`src/rtl/mem_bus_arbiter.sv`:
```
// mem_bus_arbiter
// Shares the single processor-memory bus between the instruction cache
// (fetch loads only) and the data cache (loads and stores). The arbiter
// grants one requester per cycle and forwards the memory's immediate
// response tag to that requester only. It also keeps an owner table of
// in-flight load tags, so each completion is steered back to the cache
// that issued the load.
//
// Ports
//   clock, reset            system clock, asynchronous active-low reset
//   Icache2arb_*            Icache request (BUS_LOAD only; anything else is idle)
//   Dcache2arb_*            Dcache request (BUS_LOAD / BUS_STORE) plus store data
//   arb2Icache_response/tag response tag and completion tag owned by Icache
//   arb2Dcache_response/tag response tag and completion tag owned by Dcache
//   arb2*_data              mem2proc_data passthrough, qualified by the tag port
//   proc2mem_*              granted command/address/data to memory
//   mem2proc_*              memory response tag, completion tag and data
//   outstanding_count       number of loads in flight
module mem_bus_arbiter #(
  parameter int STARVE_LIMIT    = 4,
  parameter int MAX_OUTSTANDING = 15
) (
  input  logic        clock,
  input  logic        reset,
  input  logic [1:0]  Icache2arb_command,
  input  logic [63:0] Icache2arb_addr,
  input  logic [1:0]  Dcache2arb_command,
  input  logic [63:0] Dcache2arb_addr,
  input  logic [63:0] Dcache2arb_data,
  output logic [3:0]  arb2Icache_response,
  output logic [3:0]  arb2Icache_tag,
  output logic [63:0] arb2Icache_data,
  output logic [3:0]  arb2Dcache_response,
  output logic [3:0]  arb2Dcache_tag,
  output logic [63:0] arb2Dcache_data,
  output logic [1:0]  proc2mem_command,
  output logic [63:0] proc2mem_addr,
  output logic [63:0] proc2mem_data,
  input  logic [3:0]  mem2proc_response,
  input  logic [3:0]  mem2proc_tag,
  input  logic [63:0] mem2proc_data,
  output logic [3:0]  outstanding_count
);

  localparam logic [1:0] BUS_NONE  = 2'd0;
  localparam logic [1:0] BUS_LOAD  = 2'd1;
  localparam logic [1:0] BUS_STORE = 2'd2;
  localparam int         SW        = $clog2(STARVE_LIMIT + 1);

  // Owner table indexed by tag; entry 0 is never allocated because
  // tag 0 means "no tag" on both memory return paths.
  logic [15:0]   tag_valid;
  logic [15:0]   tag_owner;   // 0 = Icache, 1 = Dcache
  logic [SW-1:0] starve_cnt;

  logic          icache_req, dcache_req, dcache_is_load;
  logic          at_max, icache_elig, dcache_elig;
  logic          grant_icache, grant_dcache;
  logic          alloc, alloc_new, comp;
  logic [3:0]    count_next;
  logic [SW-1:0] starve_next;

  assign icache_req     = (Icache2arb_command == BUS_LOAD);
  assign dcache_is_load = (Dcache2arb_command == BUS_LOAD);
  assign dcache_req     = dcache_is_load || (Dcache2arb_command == BUS_STORE);
  assign at_max         = (outstanding_count == 4'(MAX_OUTSTANDING));
  assign icache_elig    = icache_req && !at_max;
  assign dcache_elig    = dcache_req && !(dcache_is_load && at_max);

  // Dcache has priority unless Icache has gone unanswered long enough.
  // Both grants are held off during reset so the bus stays idle.
  assign grant_icache = reset && icache_elig &&
                        ((starve_cnt == SW'(STARVE_LIMIT)) || !dcache_elig);
  assign grant_dcache = reset && dcache_elig && !grant_icache;

  always_comb begin
    proc2mem_command = BUS_NONE;
    proc2mem_addr    = '0;
    proc2mem_data    = '0;
    if (grant_icache) begin
      proc2mem_command = BUS_LOAD;
      proc2mem_addr    = Icache2arb_addr;
    end else if (grant_dcache) begin
      proc2mem_command = Dcache2arb_command;
      proc2mem_addr    = Dcache2arb_addr;
      proc2mem_data    = Dcache2arb_data;
    end
  end

  assign arb2Icache_response = grant_icache ? mem2proc_response : 4'd0;
  assign arb2Dcache_response = grant_dcache ? mem2proc_response : 4'd0;

  // Completions for tags not in the table (e.g. issued before a reset)
  // are dropped silently.
  assign comp = reset && (mem2proc_tag != 4'd0) && tag_valid[mem2proc_tag];

  always_comb begin
    arb2Icache_tag = 4'd0;
    arb2Dcache_tag = 4'd0;
    if (comp) begin
      if (tag_owner[mem2proc_tag]) arb2Dcache_tag = mem2proc_tag;
      else                         arb2Icache_tag = mem2proc_tag;
    end
  end

  assign arb2Icache_data = mem2proc_data;
  assign arb2Dcache_data = mem2proc_data;

  // Only accepted loads are tracked; stores never complete with a tag.
  assign alloc = (grant_icache || (grant_dcache && dcache_is_load)) &&
                 (mem2proc_response != 4'd0);

  // An allocation adds to the count only if the entry is free once this
  // cycle's completion has been applied; overwriting a live entry does not.
  assign alloc_new = alloc && (!tag_valid[mem2proc_response] ||
                               (comp && (mem2proc_tag == mem2proc_response)));

  always_comb begin
    count_next = outstanding_count;
    if (alloc_new && !comp)      count_next = outstanding_count + 4'd1;
    else if (!alloc_new && comp) count_next = outstanding_count - 4'd1;
  end

  always_comb begin
    starve_next = '0;
    if (icache_req && (arb2Icache_response == 4'd0)) begin
      if (starve_cnt == SW'(STARVE_LIMIT)) starve_next = starve_cnt;
      else                                 starve_next = starve_cnt + 1'b1;
    end
  end

  always_ff @(posedge clock or negedge reset) begin
    if (!reset) begin
      tag_valid         <= '0;
      tag_owner         <= '0;
      starve_cnt        <= '0;
      outstanding_count <= '0;
    end else begin
      // Clear before set: a same-tag completion and reallocation leaves the
      // entry valid with the new owner.
      if (comp) tag_valid[mem2proc_tag] <= 1'b0;
      if (alloc) begin
        tag_valid[mem2proc_response] <= 1'b1;
        tag_owner[mem2proc_response] <= grant_dcache;
      end
      starve_cnt        <= starve_next;
      outstanding_count <= count_next;
    end
  end

endmodule

```
`config.mk`:
```
export PLATFORM = ihp-sg13g2
export DESIGN_NAME = mem_bus_arbiter
export DESIGN_NICKNAME = d
export VERILOG_FILES = /design/src/rtl/mem_bus_arbiter.sv
export SDC_FILE = /design/constraint.sdc
export NUM_CORES = 1
export LEC_CHECK = 0
export ABC_AREA = 1
export BUFFER_PORTS_ARGS = -buffer_cell sg13g2_buf_2
export CORE_AREA = 20 20 166 169
export DETAILED_ROUTE_END_ITERATION = 6
export DIE_AREA = 0 0 186 189
export PLACE_DENSITY = 0.83
export SYNTH_ARGS = -nofsm -noshare
export SYNTH_HDL_FRONTEND = slang
export SYNTH_SLANG_ARGS = --single-unit
```
`constraint.sdc`:
```
create_clock -name clock -period 2.55 [get_ports clock]
set_input_delay 0.255 -clock clock [delete_from_list [all_inputs] [get_ports clock]]
set_output_delay 0.255 -clock clock [all_outputs]
set_load 0.03 [all_outputs]
```
======== Word level (Yosys, flattened, before mapping) ========
Index checks and enable logic that the tools add are counted.
operators by class
  $add $sub $neg .......................... 3
  order comparisons ....................... 4
  eq/ne operators ......................... 7
  muxes and demuxes ....................... 29
  bitwise logic cells ..................... 3
  reduce and logical (&&, ||, !) cells .... 33
operators with widths
  cell                                                                                 count
  64-bit 2-to-1 mux                                                                    4
  16-bit 2-to-1 mux                                                                    2
  4-bit 2-to-1 mux                                                                     8
  1-bit logical AND                                                                    18
  16-bit AND                                                                           1
  16-bit bitwise mux                                                                   1
  16-bit inverter                                                                      1
  16-bit bitwise OR                                                                    1
  1-bit binary-select mux with 4-bit select                                            3
  4-bit by 5-bit less-than comparator with 1-bit output, second input constant         2
  1-bit demux with 4-bit select                                                        2
  4-bit by 1-bit greater-or-equal comparator with 1-bit output, second input constant  2
  4-bit nonzero test                                                                   2
  1-bit zero test                                                                      7
  3-bit 2-to-1 mux                                                                     2
  1-bit 2-to-1 mux                                                                     5
  4-bit by 1-bit adder with 4-bit output, second input constant                        1
  2-bit by 1-bit equality test with 1-bit output, second input constant                2
  4-bit equality test                                                                  1
  4-bit equality test, second input constant                                           1
  4-bit zero test                                                                      1
  1-bit logical OR                                                                     4
  2-bit 2-to-1 mux                                                                     2
  4-bit by 1-bit subtractor with 4-bit output, second input constant                   1
  5 further kinds                                                                      5
word-level totals
  bits in registers ....................... 39
  input bits .............................. 270
  output and inout bits ................... 278
  logic and storage cells ................. 83

======== Logic depth before layout (Yosys ltp) ========
Gate-level depths: netlist of the first run.
  depth after elaboration ................. 17
  mapped depth ............................ 16
  depth with buffers taken out ............ 16

======== Worst setup path before layout of the first run ========
OpenSTA, ideal clock, no wires.
  path type ............................... register -> output
  start point ............................. reg outstanding_count[0]
  end point ............................... out proc2mem_addr[10]
  arrival time ............................ 1.409 ns
  required time ........................... 2.295 ns
  slack ................................... 0.886 ns
  cell stages (with the launch flop) ...... 10
  path buffers ............................ 4
  cells stage by stage .................... dfrbpq_1 > nand4_1 > and3_1 > nand2_1 > buf_4 > nand3_1 > buf_1 > buf_2 > buf_1 > o21ai_1
between the ends
  longest elaborated chain between the ends .. 11
  elaborated cells on any way between the ends .. 15
  classes of those cells .................. eq/ne: 1; mux: 2; reduce/logical: 12
ends and longest elaborated chain
  item                    RTL line  text
  start, declared         42        output logic [3:0] outstanding_count
  start signal, assigned  147       outstanding_count <= count_next;
  4-bit equality test *   66        assign at_max = (outstanding_count == 4'(MAX_OUTSTANDING));
  1-bit logical AND       68        assign dcache_elig = dcache_req && !(dcache_is_load && at_max);
  1-bit zero test         68
  1-bit logical AND       68
  1-bit zero test         73        ((starve_cnt == SW'(STARVE_LIMIT)) || !dcache_elig);
  1-bit logical OR        73
  1-bit logical AND       72        assign grant_icache = reset && icache_elig &&
  1-bit zero test         74        assign grant_dcache = reset && dcache_elig && !grant_icache;
  1-bit logical AND       74
  64-bit 2-to-1 mux       83        end else if (grant_dcache) begin
  64-bit 2-to-1 mux *     80        if (grant_icache) begin
  end, declared           37        output logic [63:0] proc2mem_addr,
Mark *: on every way between the ends. The rest lies on a longest branch, timed or not.

======== Worst setup path in the final report of the first run ========
  start point ............................. reg outstanding_count[0]
  end point ............................... out proc2mem_addr[62]
Same word-level chain as after synthesis.

==> impl_metrics.py, run 1 <==
metrics = {
    "run_status": {
        "outcome": "complete, no violations",
    },
    "timing": {
        "highest_clock_rate_mhz": 499,
        "worst_clock_skew_ns": 0.00392,
        "maxSlewViolCount": 0,
        "worstMarginPinSlew_ns": 0.319,
        "post-route-period-util": 0.786,
        "worst_max_slew_margin_expressed_relative_to_the_limit": 0.873,
        "setup_total_negative_slack_ns": 0,
        "clock_period_minus_final_worst_setup_slack_ns": 2.00,
        "fanout_violations": 0,
        "final-setup-viol-count": 0,
        "rsz0062_at_grt": "no",
        "hold_violations": 0,
        "setup_slack_ns": 0.546,
    },
    "worst_setup_path": {
        "crit_path_max_fanout": 8,
        "signal_arrival_time_at_the_worst_endpoint_ns": 1.75,
        "setup.worst_path.end_class": "output pin",
        "critical_path_required_ns": 2.30,
        "timing.critical_path.from_type": "register",
        "critPathKind": "reg -> out",
    },
    "layout": {
        "layout-area-overhead-vs-synth_pct": 35.6,
        "drive_above_1_share": 0.393,
        "antenna_cells": 0,
        "layout.nets": 1242,
    },
    "logic_synthesis": {
        "post_synth_and_or_nand_nor_area_fraction": 0.335,
        "share_of_synthesized_area_spent_on_multiplexers": 0,
        "post-synth-top-area-fraction": 0.251,
        "synth.top_cells.by_area": "dfrbpq_1 (25%), buf_1 (15%), nand2_1 (14%)",
        "synth_compound_area_frac": 0.154,
        "synthesis.instances": 720,
        "yosys_warnings": 1,
        "synth_comb_area_leader": "simple AND/OR/NAND/NOR gates",
        "synth-xor-area-share": 0.0161,
        "synth_cell_types": 27,
        "synth_seq_cells": 37,
        "syn_area_mm2": 0.00722,
        "synth_top_cell_by_area": "dfrbpq_1",
        "syn_nets": 990,
        "post_synth.cell_area_avg_um2": 10.0,
        "yosysSeqAreaShare": 0.251,
    },
    "placed_design": {
        "dp_hpwl_um": 28300,
        "place_worst_setup_slack_ns": 0.678,
        "port_buffers": 355,
        "globalplace.congestion": 0.795,
    },
    "clock_network": {
        "cts-buffers-inserted": 9,
        "cts-htree-levels": 3,
        "insertion_delay_ns": 0.17,
        "cts_root_buffer": "buf_8",
        "cts_setup_buffers": 0,
        "cts.path.max_buffers": 2,
        "cts_tree": "done",
        "postCtsResizedCells": 0,
        "cts-hold-fix-buffers": 0,
        "clock_pin_slew_worst_setup_and_hold_paths_ns": 0.03,
        "clock_sink_count": 37,
    },
    "routing": {
        "wl_per_cell_um": 32.8,
        "detail_route.wirelength_um": 31900,
        "drcViolationCount": 0,
        "ant_nets": 0,
        "via_count": 5431,
        "drt-pass1-iter-count": 5,
        "initialDrtViolationCount": 363,
        "detail_route.vias_per_cell": 5.58,
    },
    "floorplan": {
        "floorplan.tapcells": 0,
        "placeableCoreArea_mm2": 0.0209,
        "placementRows": 38,
        "design.die.area_mm2": 0.0352,
        "chipWidth_um": 186,
        "chipHeight_um": 189,
        "floorplan.initialDensity": 0.346,
        "boundaryPins": 548,
    },
    "power_and_ir_drop": {
        "irDropWorstVdd_mv": 3.07,
        "power_density_normalized_to_cell_area_mw_per_mm2": 238,
        "p_leak_nw": 749,
    },
    "global_route": {
        "grt_overflow": 0,
        "grt_first_pass_wirelength_um": 43700,
        "grt_usage": 0.117,
        "grt_max_degree": 9,
        "antenna_found_initial": 0,
        "grt_pass1_vias": 5305,
    },
    "flow_run": {
        "drv_cap": 0,
    },
    "min_path": {
        "hp-class": "reg -> reg",
    },
}
critical path, cell delays in order (launching register included):
cell and delay [ns]:
dfrbpq_1 0.24, nand4_1 0.22, nand2_1 0.07, o21ai_1 0.08
nand2_1 0.05, nand2_1 0.08, nand3_1 0.06, buf_1 0.16
buf_1 0.22, buf_1 0.18, o21ai_1 0.08, buf_2 0.13
per-layer routing:
metal / routed length [um] / track usage / vias up / part of all wire
Metal5: 495 / 0.00619 / - / 0.016
Metal4: 1700 / 0.00941 / 21 / 0.053
Metal3: 14900 / 0.201 / 241 / 0.47
Metal2: 14800 / 0.257 / 2537 / 0.46
Metal1: - / - / 2632 / -
flip-flops by register name, indices dropped and copies added, names as in the netlist:
| register | count |
|---|---|
| starve_cnt | 3 |
| tag_valid | 15 |
| tag_owner | 15 |
| outstanding_count | 4 |
final cells by class:
| type | instances | area, um2 |
|---|---|---|
| fill | 1336 | 11100 |
| multi-input combinational | 424 | 3650 |
| timing repair buffer | 401 | 3560 |
| sequential | 37 | 1810 |
| inverter | 99 | 544 |
| clock buffer | 9 | 212 |
| clock inverter | 3 | 16.3 |
cells by family after synthesis:
group	Yosys count
simple gates	297
buf+inv	259
compound gates	119
flops	37
xor+xnor	8
layout by cell type (no fill, tap or decap), drive strengths merged:
master  instances
a21oi           8
a221oi          1
a22oi          11
and2            1
and3            1
buf           410
dfrbpq         37
inv           102
nand2         152
nand2b          1
nand3          17
nand4           5
nor2           38
nor2b          69
nor3           11
nor4            2
o21ai          99
xnor2           3
xor2            5
metrics by stage:
| step | area [um2] | hold slack, ns | total power, W | util | std cells |
|---|---|---|---|---|---|
| 2_1_floorplan | 7220 | 0.249 | 0.00167 | - | 720 |
| 3_3_place_gp | 9570 | 0.263 | 0.00189 | 0.458 | 961 |
| 3_5_place_dp | 9570 | 0.280 | 0.00191 | 0.458 | 961 |
| 4_1_cts | 9790 | 0.286 | 0.00233 | 0.469 | 973 |
| 5_1_grt | 9790 | 0.309 | 0.00244 | 0.469 | 973 |
| 6_report | 9790 | 0.287 | 0.00233 | 0.469 | 973 |
path summary, 6_finish.rpt:
path	start	to	slack, ns	depth (start not counted)
worst max register to register	outstanding_count[0]	outstanding_count[3]	0.82	13
min in group asynchronous	reset	tag_owner[8]	0.54	2
worst min register to register	starve_cnt[0]	starve_cnt[0]	0.29	1
worst min-delay path	starve_cnt[0]	starve_cnt[0]	0.29	1
max in group asynchronous	reset	tag_valid[4]	1.13	5
worst max-delay path	outstanding_count[0]	proc2mem_addr[62]	0.55	11
where the power goes:
part	internal (W)	switching, W	total [W]
registers	0.000985	0.0000938	0.00108
clock network	0.000262	0.000156	0.000419
logic	0.000322	0.000512	0.000834
total	0.00157	0.000762	0.00233
synth_stat cells:
cell        n
buf_1     151
nand2_1   144
o21ai_1    99
inv_1      98
nor2b_1    68
dfrbpq_1   37
nor2_1     32
nand3_1    17
a22oi_1    11
nor3_1     11
nand2_2     8
a21oi_1     7
nor2_2      6
buf_2       5
nand4_1     5
xor2_1      5
xnor2_1     3
buf_4       2
buf_8       2
nor4_1      2
a21oi_2     1
a221oi_1    1
and2_1      1
and3_1      1
inv_4       1
nand2b_1    1
nor2b_2     1
Power figures use the tool's default switching activity.
==> run 2, diff against run 1 <==
- CORE_AREA: 20 20 166 169 -> default
- CORE_MARGIN: default -> 20
- CORE_UTILIZATION: default -> 33
- DIE_AREA: 0 0 186 189 -> default
- PLACE_DENSITY: 0.83 -> 0.84
- clock period: 2.55 -> 1.8 ns (I/O delays scaled with it)
==> impl_metrics.py, run 2 (same netlist as run 1, synthesis figures left out) <==
metrics = {
    "run_status": {
        "outcome": "complete, no violations",
    },
    "worst_setup_path": {
        "critical_path_required_ns": 1.62,
        "timing.critical_path.from_type": "register",
        "crit_path_max_fanout": 6,
        "critical_path.top_delay_family": "buffers and inverters",
        "critPathKind": "reg -> out",
        "cp_slowest_cell": "dfrbpq_1",
        "slowest_delay_ns": 0.21,
        "setup.worst_path.end_class": "output pin",
        "critPathBufInv": 4,
        "timing.critical_path.cells": "nand4_1 > nand2_1 > o21ai_1 > nand2_1 > nand2_2 > nand3_1 > buf_4 > buf_1 > buf_1 > o21ai_1 > buf_2",
        "signal_arrival_time_at_the_worst_endpoint_ns": 1.50,
    },
    "routing": {
        "detailroute.wirelength.metal4_um": 1910,
        "drt-pass1-iter-count": 5,
        "detail_route.vias_per_cell": 5.62,
        "wirelength_metal2_um": 14500,
        "wl_metal3_um": 14900,
        "ant_nets": 0,
        "drcViolationCount": 0,
        "detail_route.wirelength_um": 31700,
        "via_count": 5510,
        "wl_per_cell_um": 32.3,
        "initialDrtViolationCount": 399,
    },
    "timing": {
        "hold_violations": 0,
        "final-setup-viol-count": 0,
        "setup_total_negative_slack_ns": 0,
        "highest_clock_rate_mhz": 596,
        "clock_period_minus_final_worst_setup_slack_ns": 1.68,
        "fanout_violations": 0,
        "setup_slack_ns": 0.121,
        "worstMarginPinSlew_ns": 0.321,
        "timing.hold.ws_ns": 0.258,
        "maxSlewViolCount": 0,
        "worst_clock_skew_ns": 0.00317,
        "post-route-period-util": 0.933,
        "worst_max_slew_margin_expressed_relative_to_the_limit": 0.872,
    },
    "clock_network": {
        "cts-htree-levels": 3,
        "cts_root_buffer": "buf_8",
        "clock_sink_count": 37,
        "cts_tree": "done",
        "cts.path.max_buffers": 2,
        "cts_setup_buffers": 0,
        "cts-buffers-inserted": 9,
        "cts-hold-fix-buffers": 0,
        "insertion_delay_ns": 0.17,
        "clock_pin_slew_worst_setup_and_hold_paths_ns": 0.03,
    },
    "floorplan": {
        "design.die.area_mm2": 0.0353,
        "boundaryPins": 548,
        "placeableCoreArea_mm2": 0.0212,
        "placementRows": 38,
        "chipWidth_um": 188,
        "chipHeight_um": 188,
        "floorplan.initialDensity": 0.341,
        "floorplan.tapcells": 0,
    },
    "placed_design": {
        "placedInstanceArea_mm2": 0.00975,
        "dp_hpwl_um": 28400,
        "globalplace.congestion": 0.785,
        "place_worst_setup_slack_ns": 0.136,
        "port_buffers": 355,
    },
    "layout": {
        "top_regs": "tag_owner (15), tag_valid (15), outstanding_count (4)",
        "antenna_cells": 0,
        "layout-area-overhead-vs-synth_pct": 38.9,
        "layout.nets": 1250,
        "layout.cells.most_common": "buf_2",
        "layout_common_cells": "buf_2 (369), nand2_1 (143), inv_1 (100)",
        "finalCoreUtilization": 0.474,
        "drive_above_1_share": 0.418,
        "post-route-cell-area_mm2": 0.0100,
        "num-fill-cells": 1300,
    },
    "global_route": {
        "grt_first_pass_wirelength_um": 43700,
        "grt_pass1_vias": 5420,
        "grt_usage": 0.115,
        "grt_max_degree": 9,
        "antenna_found_initial": 0,
        "grt_overflow": 0,
    },
    "power_and_ir_drop": {
        "irDropWorstVdd_mv": 4.97,
        "power_density_normalized_to_cell_area_mw_per_mm2": 333,
        "p_leak_nw": 767,
    },
    "min_path": {
        "hp-class": "in -> reg",
    },
    "flow_run": {
        "drv_cap": 0,
    },
}
run 2: worst min-delay path, stage by stage:
cell and delay (ns):
buf_2 0.05, nor2b_1 0.04, o21ai_1 0.07, nor2_1 0.05
run 2: report_power, final:
part / total (W) / switching, W / internal, W
sequential: 0.00152 / 0.000125 / 0.00140
combinational: 0.00123 / 0.000740 / 0.000488
clock: 0.000589 / 0.000217 / 0.000371
run 2: timing repair:
item	4_1_cts	5_1_grt
gates resized for setup	3	18
cloned	0	0
pin swaps	1	1
setup endpoints to repair	33	119
run 2: final cells by class:
cell class	instances	area, um2	share of cell area
Timing Repair Buffer	409	3790	0.378
Multi-Input combinational cell	424	3650	0.364
Clock inverter	3	16.3	0.00163
Inverter	99	546	0.0545
Clock buffer	9	212	0.0212
Sequential cell	37	1810	0.181
run 2: path summary, 6_finish.rpt:
check                                            from                    to  slack (ns)  cells past startpoint
max in group asynchronous                       reset         starve_cnt[2]        0.58                      5
worst min register to register          starve_cnt[0]         starve_cnt[0]        0.27                      1
worst min-delay path            Icache2arb_command[1]         starve_cnt[2]        0.26                      4
worst max-delay path             outstanding_count[2]     proc2mem_addr[29]        0.12                     11
min in group asynchronous                       reset  outstanding_count[0]        0.49                      2
worst max register to register   outstanding_count[2]  outstanding_count[3]        0.17                     13
run 2: stage by stage:
stage / power, W / instances
global route: 0.00349 / 981
CTS: 0.00332 / 981
global placement: 0.00270 / 969
finish: 0.00334 / 981
detailed placement: 0.00273 / 969
floorplan: 0.00237 / 720
run 2: metal layers:
layer | global-route usage | part of all wire
Metal4 | 0.0118 | 0.060
Metal3 | 0.193 | 0.47
Metal5 | 0.00549 | 0.013
Metal2 | 0.256 | 0.46
==> run 3, diff against run 2 <==
==> constraint.sdc (replaced) <==
create_clock -name clock -period 1.8 [get_ports clock]
set_input_delay 0.45 -clock clock [delete_from_list [all_inputs] [get_ports clock]]
set_output_delay 0.45 -clock clock [all_outputs]
set_load 0.03 [all_outputs]
==> impl_metrics.py, run 3 (same netlist as run 1, synthesis figures left out) <==
metrics = {
    "layout": {
        "drive_above_1_share": 0.513,
        "top_regs": "tag_owner (15), tag_valid (15), outstanding_count (4)",
        "layout.cells.non_filler": 1065,
        "num-fill-cells": 1030,
        "finalCoreUtilization": 0.614,
        "layout-area-overhead-vs-synth_pct": 80.0,
        "layout_common_cells": "buf_2 (300), nand2_1 (130), o21ai_1 (99)",
        "layout.cells.most_common": "buf_2",
        "post-route-cell-area_mm2": 0.0130,
        "antenna_cells": 0,
        "layout.nets": 1334,
    },
    "min_path": {
        "hp-class": "reg -> reg",
        "timing.hold.worst_endpoint": "tag_owner[3]",
        "min_path_cells": 2,
        "min-delay-start": "tag_owner[3]",
    },
    "timing": {
        "highest_clock_rate_mhz": 493,
        "final-setup-viol-count": 141,
        "worst_clock_skew_ns": 0.00383,
        "hold_violations": 0,
        "setup_total_negative_slack_ns": -23.01,
        "setup_slack_ns": -0.227,
        "worstMarginPinSlew_ns": 0.269,
        "post-route-period-util": 1.13,
        "maxSlewViolCount": 0,
        "fanout_violations": 0,
        "timing.hold.ws_ns": 0.296,
        "rsz0062_at_grt": "yes",
        "clock_period_minus_final_worst_setup_slack_ns": 2.03,
        "worst_max_slew_margin_expressed_relative_to_the_limit": 0.893,
    },
    "routing": {
        "drt-pass1-iter-count": 5,
        "detail_route.vias_per_cell": 5.89,
        "via_count": 6272,
        "ant_nets": 0,
        "drcViolationCount": 0,
        "detail_route.wirelength_um": 38600,
        "wl_per_cell_um": 36.2,
        "initialDrtViolationCount": 593,
    },
    "power_and_ir_drop": {
        "power_density_normalized_to_cell_area_mw_per_mm2": 298,
        "p_leak_nw": 679,
        "irDropWorstVdd_mv": 5.32,
    },
    "floorplan": {
        "floorplan.tapcells": 0,
        "design.die.area_mm2": 0.0353,
        "chipWidth_um": 188,
        "chipHeight_um": 188,
        "boundaryPins": 548,
        "floorplan.initialDensity": 0.341,
        "placeableCoreArea_mm2": 0.0212,
        "placementRows": 38,
    },
    "worst_setup_path": {
        "crit_path_max_fanout": 8,
        "setup.reg_to_reg.worst_slack_ns": 0.18,
        "setup.worst_path.end_class": "output pin",
        "critical_path_required_ns": 1.35,
        "slowest_delay_ns": 0.14,
        "critical-path-top-cell-by-count": "buf_8",
        "timing.critical_path.from_type": "input port",
        "critical_path.top_delay_family": "buffers and inverters",
        "signal_arrival_time_at_the_worst_endpoint_ns": 1.58,
        "reg2reg_to": "tag_owner[8]",
        "timing.critical_path.cells": "buf_16 > nor2b_2 > nand2_2 > o21ai_1 > nand2_1 > nand2_2 > nand3_1 > buf_4 > buf_8 > buf_8 > buf_8 > nor2b_1 > buf_2",
        "critPathBufInv": 6,
        "worst_r2r_path_depth": 12,
        "r2r-start": "outstanding_count[3]",
        "critPathKind": "in -> out",
        "cp_slowest_cell": "buf_2",
    },
    "placed_design": {
        "globalplace.congestion": 0.708,
        "port_buffers": 355,
        "placedInstanceArea_mm2": 0.0104,
        "place_inst": 1020,
        "dp_hpwl_um": 29100,
    },
    "global_route": {
        "grt_max_degree": 9,
        "antenna_found_initial": 0,
        "grt_first_pass_wirelength_um": 49800,
        "grt_pass1_vias": 5970,
        "grt_overflow": 0,
        "grt_usage": 0.130,
    },
    "run_status": {
        "outcome": "finished with violations",
        "violations": "negative setup slack",
    },
    "clock_network": {
        "cts-buffers-inserted": 9,
        "cts_root_buffer": "buf_8",
        "clock_pin_slew_worst_setup_and_hold_paths_ns": 0.03,
        "cts.path.max_buffers": 2,
        "insertion_delay_ns": 0.17,
        "cts-htree-levels": 3,
        "cts_tree": "done",
        "clock_sink_count": 37,
    },
    "flow_run": {
        "drv_cap": 0,
    },
}
-- run 3: changes by cell type in the layout (fill, tap and decap cells not counted), sizes merged --
cell  delta
buf     +84
-- run 3: worst reg2reg max path: cells and delay by family, from the launching register on --
kind,cells,stage delay (ns)
flops,1,0.19
buf+inv,3,0.30
simple gates,7,0.74
compound gates,2,0.24
-- run 3: routing by layer --
metal	track usage	part of all wire	up-vias	wire length (um)
Metal1	-	-	2824	-
Metal4	0.0111	0.083	9	3200
Metal2	0.312	0.48	3008	18400
Metal5	0	0.0013	-	51
Metal3	0.210	0.44	431	17000
-- run 3: metrics by stage --
step / total power [W] / setup WS, ns
global placement: 0.00279 / -0.195
CTS: 0.00368 / -0.167
detailed placement: 0.00282 / -0.267
floorplan: 0.00243 / -0.0880
finish: 0.00387 / -0.227
global route: 0.00401 / -0.296
-- run 3: where the power goes --
| part | internal (W) | total (W) | switching, W |
|---|---|---|---|
| sequential | 0.00140 | 0.00152 | 0.000116 |
| combinational | 0.000848 | 0.00174 | 0.000896 |
| clock | 0.000372 | 0.000610 | 0.000238 |
| total | 0.00262 | 0.00387 | 0.00125 |
-- run 3: what timing repair did --
item | 4_1_cts | 5_1_grt
gates resized for setup | 195 | 89
pin swaps | 35 | 44
setup buffers | 30 | 12
hold buffers | 0 | 0
setup endpoints to repair | 144 | 165
-- run 3: worst max-delay path by stage --
stage | from | endpoint | slack, ns | cells after the start
2_1_floorplan | Dcache2arb_command[0] | proc2mem_addr[11] | -0.09 | 11
3_3_place_gp | Dcache2arb_command[0] | proc2mem_addr[27] | -0.19 | 11
3_5_place_dp | Dcache2arb_command[0] | proc2mem_addr[31] | -0.27 | 12
4_1_cts | Dcache2arb_command[0] | proc2mem_data[15] | -0.17 | 13
5_1_grt | Dcache2arb_command[0] | proc2mem_addr[47] | -0.30 | 13
6_report | Dcache2arb_command[0] | proc2mem_data[13] | -0.23 | 13
-- run 3: area by class of cell --
| class | instances | area, um2 | area share |
|---|---|---|---|
| sequential | 37 | 1820 | 0.140 |
| timing repair buffer | 493 | 6390 | 0.491 |
| multi-input combinational | 424 | 4000 | 0.308 |
| clock inverter | 3 | 16.3 | 0.00126 |
| inverter | 99 | 566 | 0.0436 |
| clock buffer | 9 | 212 | 0.0163 |
